===== src/rtl/lvds_pll_pkg.sv =====
// rtl/lvds_pll_pkg.sv - shared types, reset defaults and width helper for the LVDS PLL controller
// Contents: state_e (controller states), *_INIT_DEF (dynamic-adjust reset values),
//           cnt_width() (counter width able to hold the largest timing parameter).
package lvds_pll_pkg;

  typedef enum logic [2:0] {
    RESET_HOLD,
    WAIT_LOCK,
    FILTER,
    READY,
    SETTLE
  } state_e;

  localparam logic [3:0] PSDA_INIT_DEF = 4'b0000;
  localparam logic [3:0] DUTY_INIT_DEF = 4'b1000;
  localparam logic [3:0] FDLY_INIT_DEF = 4'b0000;

  // Bits needed to hold the largest of the four timing parameters as a count value.
  function automatic int cnt_width(input int a, input int b, input int c, input int d);
    int m;
    m = a;
    if (b > m) m = b;
    if (c > m) m = c;
    if (d > m) m = d;
    return $clog2(m + 1);
  endfunction

endpackage


===== src/rtl/lvds_sync2.sv =====
// rtl/lvds_sync2.sv - two-flop synchronizer, clears to 0 on reset
// Ports: clk_i (destination clock), rst_ni (async active-low reset),
//        d_i (asynchronous input), q_o (synchronized output).
module lvds_sync2 (
  input  logic clk_i,
  input  logic rst_ni,
  input  logic d_i,
  output logic q_o
);

  logic meta_q;
  logic sync_q;

  always_ff @(posedge clk_i or negedge rst_ni) begin
    if (!rst_ni) begin
      meta_q <= 1'b0;
      sync_q <= 1'b0;
    end else begin
      meta_q <= d_i;
      sync_q <= meta_q;
    end
  end

  assign q_o = sync_q;

endmodule


===== src/rtl/lvds_pll_ctrl.sv =====
// rtl/lvds_pll_ctrl.sv - LVDS TX rPLL sequencer: reset, lock filtering, recovery, dynamic adjust
// Ports: clk/rst_n (control clock, async active-low reset); pll_reset, pll_lock (PLL reset/lock);
//        psda/dutyda/fdly (dynamic adjust to PLL); cfg_req/cfg_psda/cfg_duty/cfg_fdly/cfg_ack/cfg_busy
//        (four-phase change request); relock_req (forced re-reset); clk_ready, lock_loss_cnt,
//        timeout_err (status).
module lvds_pll_ctrl
  import lvds_pll_pkg::*;
#(
  parameter int         RST_CYCLES    = 16,
  parameter int         LOCK_FILT     = 8,
  parameter int         SETTLE_CYCLES = 64,
  parameter int         LOCK_TIMEOUT  = 65535,
  parameter logic [3:0] PSDA_INIT     = PSDA_INIT_DEF,
  parameter logic [3:0] DUTY_INIT     = DUTY_INIT_DEF,
  parameter logic [3:0] FDLY_INIT     = FDLY_INIT_DEF
) (
  input  logic       clk,
  input  logic       rst_n,
  output logic       pll_reset,
  input  logic       pll_lock,
  output logic [3:0] psda,
  output logic [3:0] dutyda,
  output logic [3:0] fdly,
  input  logic       cfg_req,
  input  logic [3:0] cfg_psda,
  input  logic [3:0] cfg_duty,
  input  logic [3:0] cfg_fdly,
  output logic       cfg_ack,
  output logic       cfg_busy,
  input  logic       relock_req,
  output logic       clk_ready,
  output logic [7:0] lock_loss_cnt,
  output logic       timeout_err
);

  localparam int CW = cnt_width(RST_CYCLES, LOCK_FILT, SETTLE_CYCLES, LOCK_TIMEOUT);

  state_e          state_q, state_d;
  logic [CW-1:0]   cnt_q, cnt_d;
  logic [CW-1:0]   to_q, to_d;
  logic [7:0]      loss_q, loss_d;
  logic            tout_q, tout_d;
  logic            pend_q, pend_d;
  logic            arm_q, arm_d;
  logic            ack_d;
  logic [3:0]      psda_q, psda_d, duty_q, duty_d, fdly_q, fdly_d;
  logic            pll_reset_q, clk_ready_q, cfg_ack_q;
  logic            lock_s;

  lvds_sync2 u_lock_sync (
    .clk_i  (clk),
    .rst_ni (rst_n),
    .d_i    (pll_lock),
    .q_o    (lock_s)
  );

  always_comb begin
    state_d = state_q;
    cnt_d   = '0;
    to_d    = to_q;
    loss_d  = loss_q;
    tout_d  = tout_q;
    pend_d  = pend_q;
    // A request only re-arms once cfg_req has been seen low, so a held request is taken once.
    arm_d   = arm_q | ~cfg_req;
    psda_d  = psda_q;
    duty_d  = duty_q;
    fdly_d  = fdly_q;
    ack_d   = 1'b0;

    case (state_q)
      RESET_HOLD: begin
        to_d = '0;
        if (cnt_q == CW'(RST_CYCLES - 1)) state_d = WAIT_LOCK;
        else                              cnt_d   = cnt_q + CW'(1);
      end
      WAIT_LOCK: begin
        to_d = to_q + CW'(1);
        if (lock_s) begin
          // The detecting cycle already counts as the first filtered lock cycle.
          state_d = (LOCK_FILT <= 1) ? READY : FILTER;
          cnt_d   = CW'(1);
        end else if (to_d == CW'(LOCK_TIMEOUT)) begin
          tout_d  = 1'b1;
          state_d = RESET_HOLD;
        end
      end
      FILTER: begin
        // Timeout counter is deliberately kept so repeated glitches still time out.
        if (!lock_s)                                 state_d = WAIT_LOCK;
        else if (cnt_q + CW'(1) >= CW'(LOCK_FILT))   state_d = READY;
        else                                         cnt_d   = cnt_q + CW'(1);
      end
      READY: begin
        if (!lock_s) begin
          if (loss_q != 8'hFF) loss_d = loss_q + 8'd1;
          state_d = RESET_HOLD;
        end else if (relock_req) begin
          state_d = RESET_HOLD;
        end else if (arm_q && cfg_req) begin
          state_d = SETTLE;
          psda_d  = cfg_psda;
          duty_d  = cfg_duty;
          fdly_d  = cfg_fdly;
          pend_d  = 1'b1;
          arm_d   = 1'b0;
        end
      end
      SETTLE: begin
        if (!lock_s) begin
          if (loss_q != 8'hFF) loss_d = loss_q + 8'd1;
          state_d = RESET_HOLD;
        end else if (relock_req) begin
          state_d = RESET_HOLD;
        end else if (cnt_q == CW'(SETTLE_CYCLES - 1)) begin
          state_d = READY;
        end else begin
          cnt_d = cnt_q + CW'(1);
        end
      end
      default: state_d = RESET_HOLD;
    endcase

    // The pending ack survives a re-reset and is issued on whichever READY entry comes next.
    if (state_d == READY && state_q != READY && pend_q) begin
      ack_d  = 1'b1;
      pend_d = 1'b0;
    end
  end

  always_ff @(posedge clk or negedge rst_n) begin
    if (!rst_n) begin
      state_q     <= RESET_HOLD;
      cnt_q       <= '0;
      to_q        <= '0;
      loss_q      <= 8'd0;
      tout_q      <= 1'b0;
      pend_q      <= 1'b0;
      arm_q       <= 1'b0;
      psda_q      <= PSDA_INIT;
      duty_q      <= DUTY_INIT;
      fdly_q      <= FDLY_INIT;
      pll_reset_q <= 1'b1;
      clk_ready_q <= 1'b0;
      cfg_ack_q   <= 1'b0;
    end else begin
      state_q     <= state_d;
      cnt_q       <= cnt_d;
      to_q        <= to_d;
      loss_q      <= loss_d;
      tout_q      <= tout_d;
      pend_q      <= pend_d;
      arm_q       <= arm_d;
      psda_q      <= psda_d;
      duty_q      <= duty_d;
      fdly_q      <= fdly_d;
      pll_reset_q <= (state_d == RESET_HOLD);
      clk_ready_q <= (state_d == READY);
      cfg_ack_q   <= ack_d;
    end
  end

  assign pll_reset     = pll_reset_q;
  assign psda          = psda_q;
  assign dutyda        = duty_q;
  assign fdly          = fdly_q;
  assign cfg_ack       = cfg_ack_q;
  assign cfg_busy      = (state_q != READY);
  assign clk_ready     = clk_ready_q;
  assign lock_loss_cnt = loss_q;
  assign timeout_err   = tout_q;

endmodule


===== config.mk =====
export PLATFORM = ihp-sg13g2
export DESIGN_NAME = lvds_pll_ctrl
export DESIGN_NICKNAME = d
export VERILOG_FILES = /design/src/rtl/lvds_pll_pkg.sv /design/src/rtl/lvds_sync2.sv /design/src/rtl/lvds_pll_ctrl.sv
export SDC_FILE = /design/constraint.sdc
export NUM_CORES = 1
export LEC_CHECK = 0
export ABC_AREA = 1
export BUFFER_PORTS_ARGS = -buffer_cell sg13g2_buf_2
export CAP_MARGIN = 0
export CORE_UTILIZATION = 32
export CTS_CLUSTER_DIAMETER = 100
export DETAILED_ROUTE_END_ITERATION = 6
export HOLD_SLACK_MARGIN = 0.05
export PLACE_DENSITY = 0.53
export SYNTH_ARGS = -nofsm -noshare
export SYNTH_HDL_FRONTEND = slang
export SYNTH_SLANG_ARGS = --single-unit

===== constraint.sdc =====
create_clock -name clk -period 1.7 [get_ports clk]
set_clock_uncertainty 0.2 [all_clocks]
set_input_delay 0.085 -clock clk [delete_from_list [all_inputs] [get_ports clk]]
set_output_delay 0.085 -clock clk [all_outputs]
set_load 0.02 [all_outputs]

After elaboration in Yosys (flattened, before gate mapping)

Cells that the tools add are included.

Input bits: 17
Bits in registers: 63

$lt $le $gt $ge: 1
Add/sub/neg operators: 3
Bitwise operators: 4
Muxes and demuxes: 31
Reduce and logical (&&, ||, !) cells: 14
Equality and inequality tests: 11

Operators with widths:

| operator                                                                             | number |
|---|---|
| 16-bit 2-to-1 mux                                                                    | 6 |
| 16-bit case mux with 4 select lines                                                  | 1 |
| 3-bit 2-to-1 mux                                                                     | 11 |
| 16-bit by 1-bit adder with 16-bit output, second input constant                      | 2 |
| 16-bit case mux with 2 select lines                                                  | 1 |
| 16-bit equality test, second input constant                                          | 1 |
| 16-bit by 4-bit equality test with 1-bit output, second input constant               | 1 |
| 16-bit by 6-bit equality test with 1-bit output, second input constant               | 1 |
| 16-bit by 4-bit greater-or-equal comparator with 1-bit output, second input constant | 1 |
| 3-bit case mux with 5 select lines                                                   | 1 |
| 1-bit 2-to-1 mux                                                                     | 11 |
| 3-bit by 2-bit equality test with 1-bit output, second input constant                | 3 |
| 8-bit by 1-bit adder with 8-bit output, second input constant                        | 1 |
| 8-bit != test, second input constant                                                 | 1 |
| 4-bit AND reduction                                                                  | 2 |
| 2-bit nonzero test                                                                   | 4 |
| 3-bit logical NOT                                                                    | 2 |
| 3-bit AND reduction                                                                  | 2 |
| 3-bit by 1-bit equality test with 1-bit output, second input constant                | 1 |
| 3-bit equality test, second input constant                                           | 1 |
| 1-bit logical AND                                                                    | 3 |
| 3-bit by 2-bit != test with 1-bit output, second input constant                      | 1 |
| 1-bit NOT                                                                            | 3 |
| 2-bit by 1-bit != test with 1-bit output, second input constant                      | 1 |
| 2 further kinds                                                                      | 2 |

Depth between registers and ports, before layout

Gate-level depths: netlist (run 1).

Depth after elaboration: 10
Depth in mapped cells: 20
Mapped depth without buffers: 20

Cells and area by module

A second synthesis (run 1) with hierarchy kept.

Cells, all modules: 321
Area, all modules: 5412.4 um^2

Modules (own cells, without submodules):

| module        | cells an instance | instances | area each (um^2) |
|---|---|---|---|
| lvds_pll_ctrl | 319               | 1         | 5314.4 |
| lvds_sync2    | 2                 | 1         | 98.0 |

Worst setup path before layout (run 1)

Ideal clock, no wire load.

Kind: reg2reg
Start point: register to_q[2]
End point: register pll_reset_q, in the netlist pll_reset
Library setup time: 0.121 ns
Data arrival time: 1.539 ns
Stages on the path, launching flop included: 17
Setup slack: -0.161 ns
Data required time: 1.379 ns
Path through: dfrbpq_1 -> nand3_1 -> nor2_2 -> nand3_1 -> nor2_2 -> inv_1 -> nor2_2 -> nand2_2 -> nor2_2 -> nand2_2 -> nor2_2 -> nand3_1 -> xnor2_1 -> nand2_1 -> a21oi_2 -> nand2_2 -> or3_1

Cells in the longest elaborated chain, start to end: 6

Ends and longest elaborated chain:

| item                                     | RTL line             | text |
|---|---|---|
| start, declared                          | lvds_pll_ctrl.sv:40  | `logic [CW-1:0] to_q, to_d;` |
| start signal, assigned                   | lvds_pll_ctrl.sv:149 | `to_q <= to_d;` |
| 16-bit by 1-bit adder with 16-bit output | lvds_pll_ctrl.sv:78  | `to_d = to_q + CW'(1);` |
| 16-bit equality test                     | lvds_pll_ctrl.sv:83  | `end else if (to_d == CW'(LOCK_TIMEOUT)) begin` |
| 3-bit 2-to-1 mux                         | lvds_pll_ctrl.sv:83  |  |
| 3-bit 2-to-1 mux                         | lvds_pll_ctrl.sv:79  | `if (lock_s) begin` |
| 3-bit case mux with 5 select lines       | lvds_pll_ctrl.sv:71  | `case (state_q)` |
| net state_d[0]                           | lvds_pll_ctrl.sv:38  | `state_e state_q, state_d;` |
| 3-bit logical NOT                        | lvds_pll_ctrl.sv:157 | `pll_reset_q <= (state_d == RESET_HOLD);` |
| end signal, assigned                     | lvds_pll_ctrl.sv:157 |  |
| end, declared                            | lvds_pll_ctrl.sv:47  | `logic pll_reset_q, clk_ready_q, cfg_ack_q;` |

The timed path passes the listed nets, and every way through them passes these cells.
A chain may end at the register's enable or synchronous reset.

Worst setup path in the final report (run 1)

Start point: register cnt_q[1]
End point: register pll_reset_q, in the netlist pll_reset

Cells in the longest elaborated chain, start to end: 6

Ends and longest elaborated chain:

| item                                                                                                        | RTL line                                  | text |
|---|---|---|
| start, declared                                                                                             | lvds_pll_ctrl.sv:39                       | `logic [CW-1:0] cnt_q, cnt_d;` |
| start signal, assigned                                                                                      | lvds_pll_ctrl.sv:148                      | `cnt_q <= cnt_d;` |
| 16-bit by 1-bit adder with 16-bit output or 16-bit by 6-bit equality test with 1-bit output (tied branches) | lvds_pll_ctrl.sv:91, lvds_pll_ctrl.sv:115 |  |
| 16-bit by 4-bit greater-or-equal comparator with 1-bit output or 3-bit 2-to-1 mux (tied branches)           | lvds_pll_ctrl.sv:91, lvds_pll_ctrl.sv:115 |  |
| 3-bit 2-to-1 mux, on equally long branches                                                                  | lvds_pll_ctrl.sv:91, lvds_pll_ctrl.sv:113 |  |
| 3-bit 2-to-1 mux, on equally long branches                                                                  | lvds_pll_ctrl.sv:90, lvds_pll_ctrl.sv:110 |  |
| 3-bit case mux with 5 select lines *                                                                        | lvds_pll_ctrl.sv:71                       |  |
| net state_d[0]                                                                                              | lvds_pll_ctrl.sv:38                       |  |
| 3-bit logical NOT *                                                                                         | lvds_pll_ctrl.sv:157                      |  |

Mark *: on every way through the listed nets, which the timed path passes. The rest lies on a longest branch.

==> results.yml, run 1 <==
synthesis:
  synth_compound_area_frac: 0.05699
  syn-num-nets: 338
  synth_cell_type_count: 26
  ys_seq_area_frac: 0.5702
  yosys_warnings: 1
  synthXorXnorAreaFrac: 0.04559
  yosys.area_share.simple: 0.2387
  yosysTopAreaCell: "dfrbpq_1"
  netlist_instances: 321
  synth_comb_area_leader: "simple AND/OR/NAND/NOR gates"
  synth_mux_area_frac: 0.03688
  syn-cell-area_mm2: 0.005412
  synth-seq-cells: 63
  yosys_most_used_dff: "dfrbpq_1"
  synthTopCellsByArea: "dfrbpq_1 (57%), nand2_1 (4.8%), inv_1 (4.6%)"
  synth_top_cell_area_share: 0.5702
  avgSynthCellArea_um2: 16.86
global_routing:
  grt.overflow.total: 0
  grt_pass1_wl_mm: 16.43
  grt_max_degree: 17
  grt_usage: 0.05429
  antenna_found_initial: 0
  grt_pass1_vias: 2724
clocking:
  clk_latency_ps: 330
  htree_levels: 4
  clock-sinks: 63
  clockBufferDepth: 2
  clk_pin_slew_ps: 30
  numCtsBuffers: 17
  cts_tree: "done"
  cts-root-buf: "buf_4"
die:
  chipHeight_um: 165.1
  fp.dieW_um: 165.1
  dieArea_mm2: 0.02724
  core_area_mm2: 0.01666
  ioPinCount: 42
  n_tap_cell: 0
  rows: 34
  initial_core_util: 0.3249
power:
  power.total_uw: 4246
  power_density_mw_per_mm2: 582.1
  p_leak_uw: 0.6241
  vdd_drop_max_v: 0.004910
detailed_routing:
  dr.first_iter.drc_count: 107
  postRouteAntennaNets: 0
  via_count: 2512
  wirelength_mm: 9.769
  wire_per_inst_um: 19.86
  drt_first_pass_iters: 4
  drc_errors: 0
  viasPerCell: 5.106
status:
  violations: "max-fanout violations, negative setup slack"
  status: "finished, violations left"
timing:
  hold_viol: 0
  max_freq_mhz: 505.2
  finalMaxSlewViolations: 0
  min_period_over_period: 1.164
  rsz0062_at_grt: "yes"
  fin_ws_ps: -279.3
  slew_headroom: 0.8640
  worst_pin_slew_ps: 341.0
  fin_worst_hold_slack_ps: 85.69
  fanout_violations: 1
  setup_viol: 9
  min_period_ps: 1979
place:
  dp_slack_ps: -272.1
  dpl.hpwl_mm: 7.214
  gp_congestion: 0.5335
  portBuffers: 41
critical_path:
  arrival_ps: 1990
  start_kind: "flop"
  r2r_cells: 14
  critPathKind: "reg -> reg"
  regToRegEndpoint: "pll_reset"
  required_ps: 1710
  endpoint: "pll_reset"
  r2r_start: "cnt_q[1]"
  r2r_slack_ps: -280
  cp_max_fo: 3
  cp-startpoint: "cnt_q[1]"
  cp-end-kind: "flop"
cells_and_area:
  fin_nets: 496
  areaGrowthSynthToFinish_pct: 34.76
  fillers: 1044
  antenna_cells: 0
  drive_above_1_share: 0.2093
run:
  cap_violations: 0
worst_hold_path:
  hp-class: "reg -> reg"
-- report_power, final --
group	switching, uW	internal [uW]
Clock	438	802
Sequential	62.6	2240
Combinational	401	302
Total	901	3340
-- Yosys cell counts, types with 2 or more instances --
| library cell | n |
|---|---|
| nor2_1 | 32 |
| buf_1 | 4 |
| nand3_1 | 19 |
| and2_1 | 3 |
| nor3_2 | 3 |
| a21oi_1 | 8 |
| nor2_2 | 6 |
| nor3_1 | 16 |
| nand2_2 | 5 |
| nand3b_1 | 2 |
| xnor2_1 | 14 |
| nand4_1 | 7 |
| inv_1 | 46 |
| o21ai_1 | 23 |
| xor2_1 | 3 |
| dfrbpq_1 | 63 |
| nand2b_1 | 4 |
| nand2_1 | 36 |
| nor2b_2 | 3 |
| mux2_1 | 11 |
| nor2b_1 | 8 |
-- state kept, by name, indices dropped and copies added (netlist names), 3 cells and up --
name / cells
to_q: 16
fdly: 4
dutyda: 4
psda: 4
lock_loss_cnt: 8
cnt_q: 16
state_q: 3
-- stage by stage --
stage | cells | utilization | area (um^2) | TNS, ps
after floorplan | 321 | - | 5418 | -759.8
after global placement | 427 | 0.3767 | 6274 | -1587
after detailed placement | 427 | 0.3767 | 6274 | -1838
after CTS | 482 | 0.4301 | 7163 | -1882
after global routing | 492 | 0.4379 | 7294 | -3752
final | 492 | 0.4379 | 7294 | -1922
-- cell families (layout without fill, tap and decap cells) --
family | after synthesis | count (layout)
AND/OR/NAND/NOR | 147 | 147
flip-flops | 63 | 63
buffers and inverters | 50 | 221
AO/OA/AOI/OAI | 33 | 33
XOR/XNOR | 17 | 17
multiplexers | 11 | 11
-- area by class of cell --
cell class	count	area [um^2]	area share
Timing Repair Buffer	143	1335	0.1831
Clock inverter	1	5.443	0.0007463
Sequential cell	63	3092	0.4239
Clock buffer	31	493.5	0.06766
Inverter	46	254.0	0.03483
Multi-Input combinational cell	208	2114	0.2898
-- how the worst min path moves through the flow --
stage	from	to	depth (start not counted)	slack [ps]
detailed placement	pll_lock	u_lock_sync.meta_q	1	-20
global route	rst_n	fdly[3]	2	70
floorplan	pll_lock	u_lock_sync.meta_q	0	-80
finish	lock_loss_cnt[5]	lock_loss_cnt[5]	1	90
CTS	rst_n	fdly[3]	2	90
global placement	pll_lock	u_lock_sync.meta_q	1	-20
-- metal layers --
| layer | GRT usage | vias to the layer above | wire length, um |
|---|---|---|---|
| Metal4 | 0 | 0 | 16 |
| Metal3 | 0.09105 | 4 | 4462 |
| Metal5 | 0 | - | 0 |
| Metal2 | 0.1299 | 1085 | 5290 |
| Metal1 | - | 1423 | - |
-- what timing repair did --
item,4_1_cts,5_1_grt
gates resized for setup,8,13
pin swaps,1,6
hold buffers,21,0
setup endpoints to repair,9,21
setup buffers,2,11
hold endpoints to repair,34,0
-- worst max-delay path, stage by stage, from the launching register on --
cell and delay, ps:
dfrbpq_2 190, nand2_2 60, nor3_2 110, nand4_1 200
nor3_2 120, buf_2 120, nand3_1 100, nor2b_2 120
nor2_1 60, nand3_1 100, nor2b_2 80, nand4_1 120
nand2_1 90, nand2_2 70, or3_1 130
-- placed cells by master (no fill, tap or decap), types with 3 or more instances in the layout --
cell type,count
xnor2_1,14
dfrbpq_2,3
buf_2,46
inv_1,45
nand2_2,9
dfrbpq_1,60
nand4_1,7
nand3_1,19
nor2_2,10
buf_8,17
nor3_1,13
nand2_1,32
xor2_1,3
o21ai_1,23
and2_1,3
nor3_2,6
nor2b_2,6
buf_1,88
a21oi_1,7
mux2_1,11
dlygate4sd3_1,21
nor2_1,28
nand2b_1,4
nor2b_1,5
Power figures use the tool's default switching activity.
==> inputs of run 2 (changes only) <==
--- a/config.mk
+++ b/config.mk
@@ -6,7 +6,7 @@
 export NUM_CORES = 1
 export LEC_CHECK = 0
 export ABC_AREA = 1
-export BUFFER_PORTS_ARGS = -buffer_cell sg13g2_buf_2
+export BUFFER_PORTS_ARGS = -buffer_cell sg13g2_buf_4
 export CAP_MARGIN = 0
 export CORE_UTILIZATION = 32
 export CTS_CLUSTER_DIAMETER = 100
==> run 2 against run 1 <==
  * The run still ends with max-fanout violations, negative setup slack unresolved
  * Hold slack better by 2.6 ps
  * Global-route usage down 0.21 points
  * Worst setup slack worse by 14 ps
  * Die area did not move
  * Design area grew 2.1%
  * Via count is 1.3% higher
  * Combinational power grew 1%
  * Clock power is essentially flat
  * Fmax is 0.72% lower
  * Sequential power about the same
  * Critical path depth grew 3
  * Largest power group unchanged
==> results.yml, run 2 (synthesis gave the netlist of run 1 again) <==
global_routing:
  grt_usage: 0.05221
  grt_pass1_vias: 2696
  grt_max_degree: 17
  grt.overflow.total: 0
  grt_pass1_wl_mm: 15.73
  antenna_found_initial: 0
cells_and_area:
  antenna_cells: 0
  final_core_util: 0.4471
  drive_above_1_share: 0.2041
  fin_area_mm2: 0.007446
  areaGrowthSynthToFinish_pct: 37.58
  mostFrequentLayoutCell: "buf_1"
  final_cell_mix: "buf_1 (87), dfrbpq_1 (59), inv_1 (44)"
  fin_nets: 494
critical_path:
  r2r_slack_ps: -290
  r2r_cells: 17
  cp-end-kind: "flop"
  required_ps: 1710
  critPathKind: "reg -> reg"
  cp_max_fo: 3
  regToRegEndpoint: "pend_q"
  endpoint: "pend_q"
  r2r_start: "cnt_q[2]"
  start_kind: "flop"
  cp-startpoint: "cnt_q[2]"
  arrival_ps: 2000
clocking:
  clk_latency_ps: 330
  clock-sinks: 63
  cts_tree: "done"
  htree_levels: 4
  numCtsBuffers: 17
  cts-root-buf: "buf_4"
  clockBufferDepth: 2
  clk_pin_slew_ps: 30
die:
  initial_core_util: 0.3249
  chipHeight_um: 165.1
  n_tap_cell: 0
  ioPinCount: 42
  fp.dieW_um: 165.1
  dieArea_mm2: 0.02724
  core_area_mm2: 0.01666
  rows: 34
timing:
  rsz0062_at_grt: "yes"
  min_period_over_period: 1.173
  slew_headroom: 0.9125
  setup_viol: 9
  finalMaxSlewViolations: 0
  fin_ws_ps: -293.7
  worst_pin_slew_ps: 219.3
  fanout_violations: 1
  min_period_ps: 1994
  hold_viol: 0
  fin_worst_hold_slack_ps: 88.33
  max_freq_mhz: 501.6
place:
  dpl.hpwl_mm: 7.286
  gp_congestion: 0.5255
  portBuffers: 41
  dpl_cell_area_mm2: 0.006503
  dp_slack_ps: -323.0
detailed_routing:
  wl_metal2_mm: 5.164
  dr.first_iter.drc_count: 86
  postRouteAntennaNets: 0
  wl_metal4_um: 58
  drt_first_pass_iters: 4
  via_count: 2545
  drc_errors: 0
  viasPerCell: 5.194
  wire_per_inst_um: 19.77
  wirelength_mm: 9.688
  metal3_length_mm: 4.437
status:
  status: "finished, violations left"
  violations: "max-fanout violations, negative setup slack"
worst_hold_path:
  hp-class: "reg -> reg"
power:
  vdd_drop_max_v: 0.005374
  p_leak_uw: 0.6192
  power_density_mw_per_mm2: 572.6
run:
  cap_violations: 0
==> run 2: cell count changes in the layout (fill, tap and decap cells not counted), sizes merged <==
| cell | change |
|---|---|
| dlygate4sd3 | -2 |
==> run 2: cell type report <==
| cell class | instances | area, um^2 |
|---|---|---|
| fillers | 1022 | 9210 |
| flip-flops and latches | 63 | 3094 |
| repair buffers | 141 | 1513 |
| clock buffers | 31 | 493.5 |
| inverters | 46 | 255.8 |
| multi-input cells | 208 | 2085 |
| clock inverters | 1 | 5.443 |
==> run 2: power breakdown <==
part           switching [uW]  internal, uW
registers                66.1          2240
clock network             442           802
logic                     389           322
total                     897          3370
==> run 2: per-layer routing <==
metal,vias to the layer above,share of wire,track usage
Metal3,18,0.46,0.08909
Metal2,1105,0.53,0.1230
Metal5,-,0.0028,0
Metal1,1420,-,-
Metal4,2,0.0060,0
==> run 2: repair_timing <==
item | 4_1_cts | 5_1_grt
pin swaps | 6 | 6
gates resized for setup | 5 | 12
endpoints found under the hold margin | 47 | 0
setup buffers | 6 | 8
gates cloned | 0 | 0
hold buffers | 19 | 0
endpoints found under the setup margin | 10 | 21
==> run 2: through the flow <==
| step | setup TNS, ps | power [uW] | cells |
|---|---|---|---|
| 6_report | -1940 | 4263 | 490 |
| 5_1_grt | -3847 | 4463 | 490 |
| 4_1_cts | -2202 | 4284 | 485 |
| 3_5_place_dp | -2232 | 2990 | 428 |
| 3_3_place_gp | -1818 | 2979 | 428 |
| 2_1_floorplan | -759.8 | 2694 | 321 |
==> run 2: worst max-delay path, cell delays in order, from the launching register on <==
cell and delay [ps]:
dfrbpq_2 190, inv_2 30, nor3_2 130, nand4_1 120, buf_2 120, nor3_2 80
buf_2 110, nand3_1 90, buf_1 90, xor2_1 90, nand3_1 120, nor2b_2 80
nand4_1 130, nand2_1 80, nand2_2 60, nand2_2 50, nor2b_2 50, nor2b_2 40
==> run 2: worst min-delay path by stage <==
stage	from	endpoint	slack, ps	cells after the start
after global placement	pll_lock	u_lock_sync.meta_q	-20	1
after CTS	cfg_duty[3]	dutyda[3]	80	3
after detailed placement	pll_lock	u_lock_sync.meta_q	-20	1
after floorplan	pll_lock	u_lock_sync.meta_q	-80	0
after global routing	cfg_duty[3]	dutyda[3]	60	3
final	to_q[6]	to_q[6]	90	2
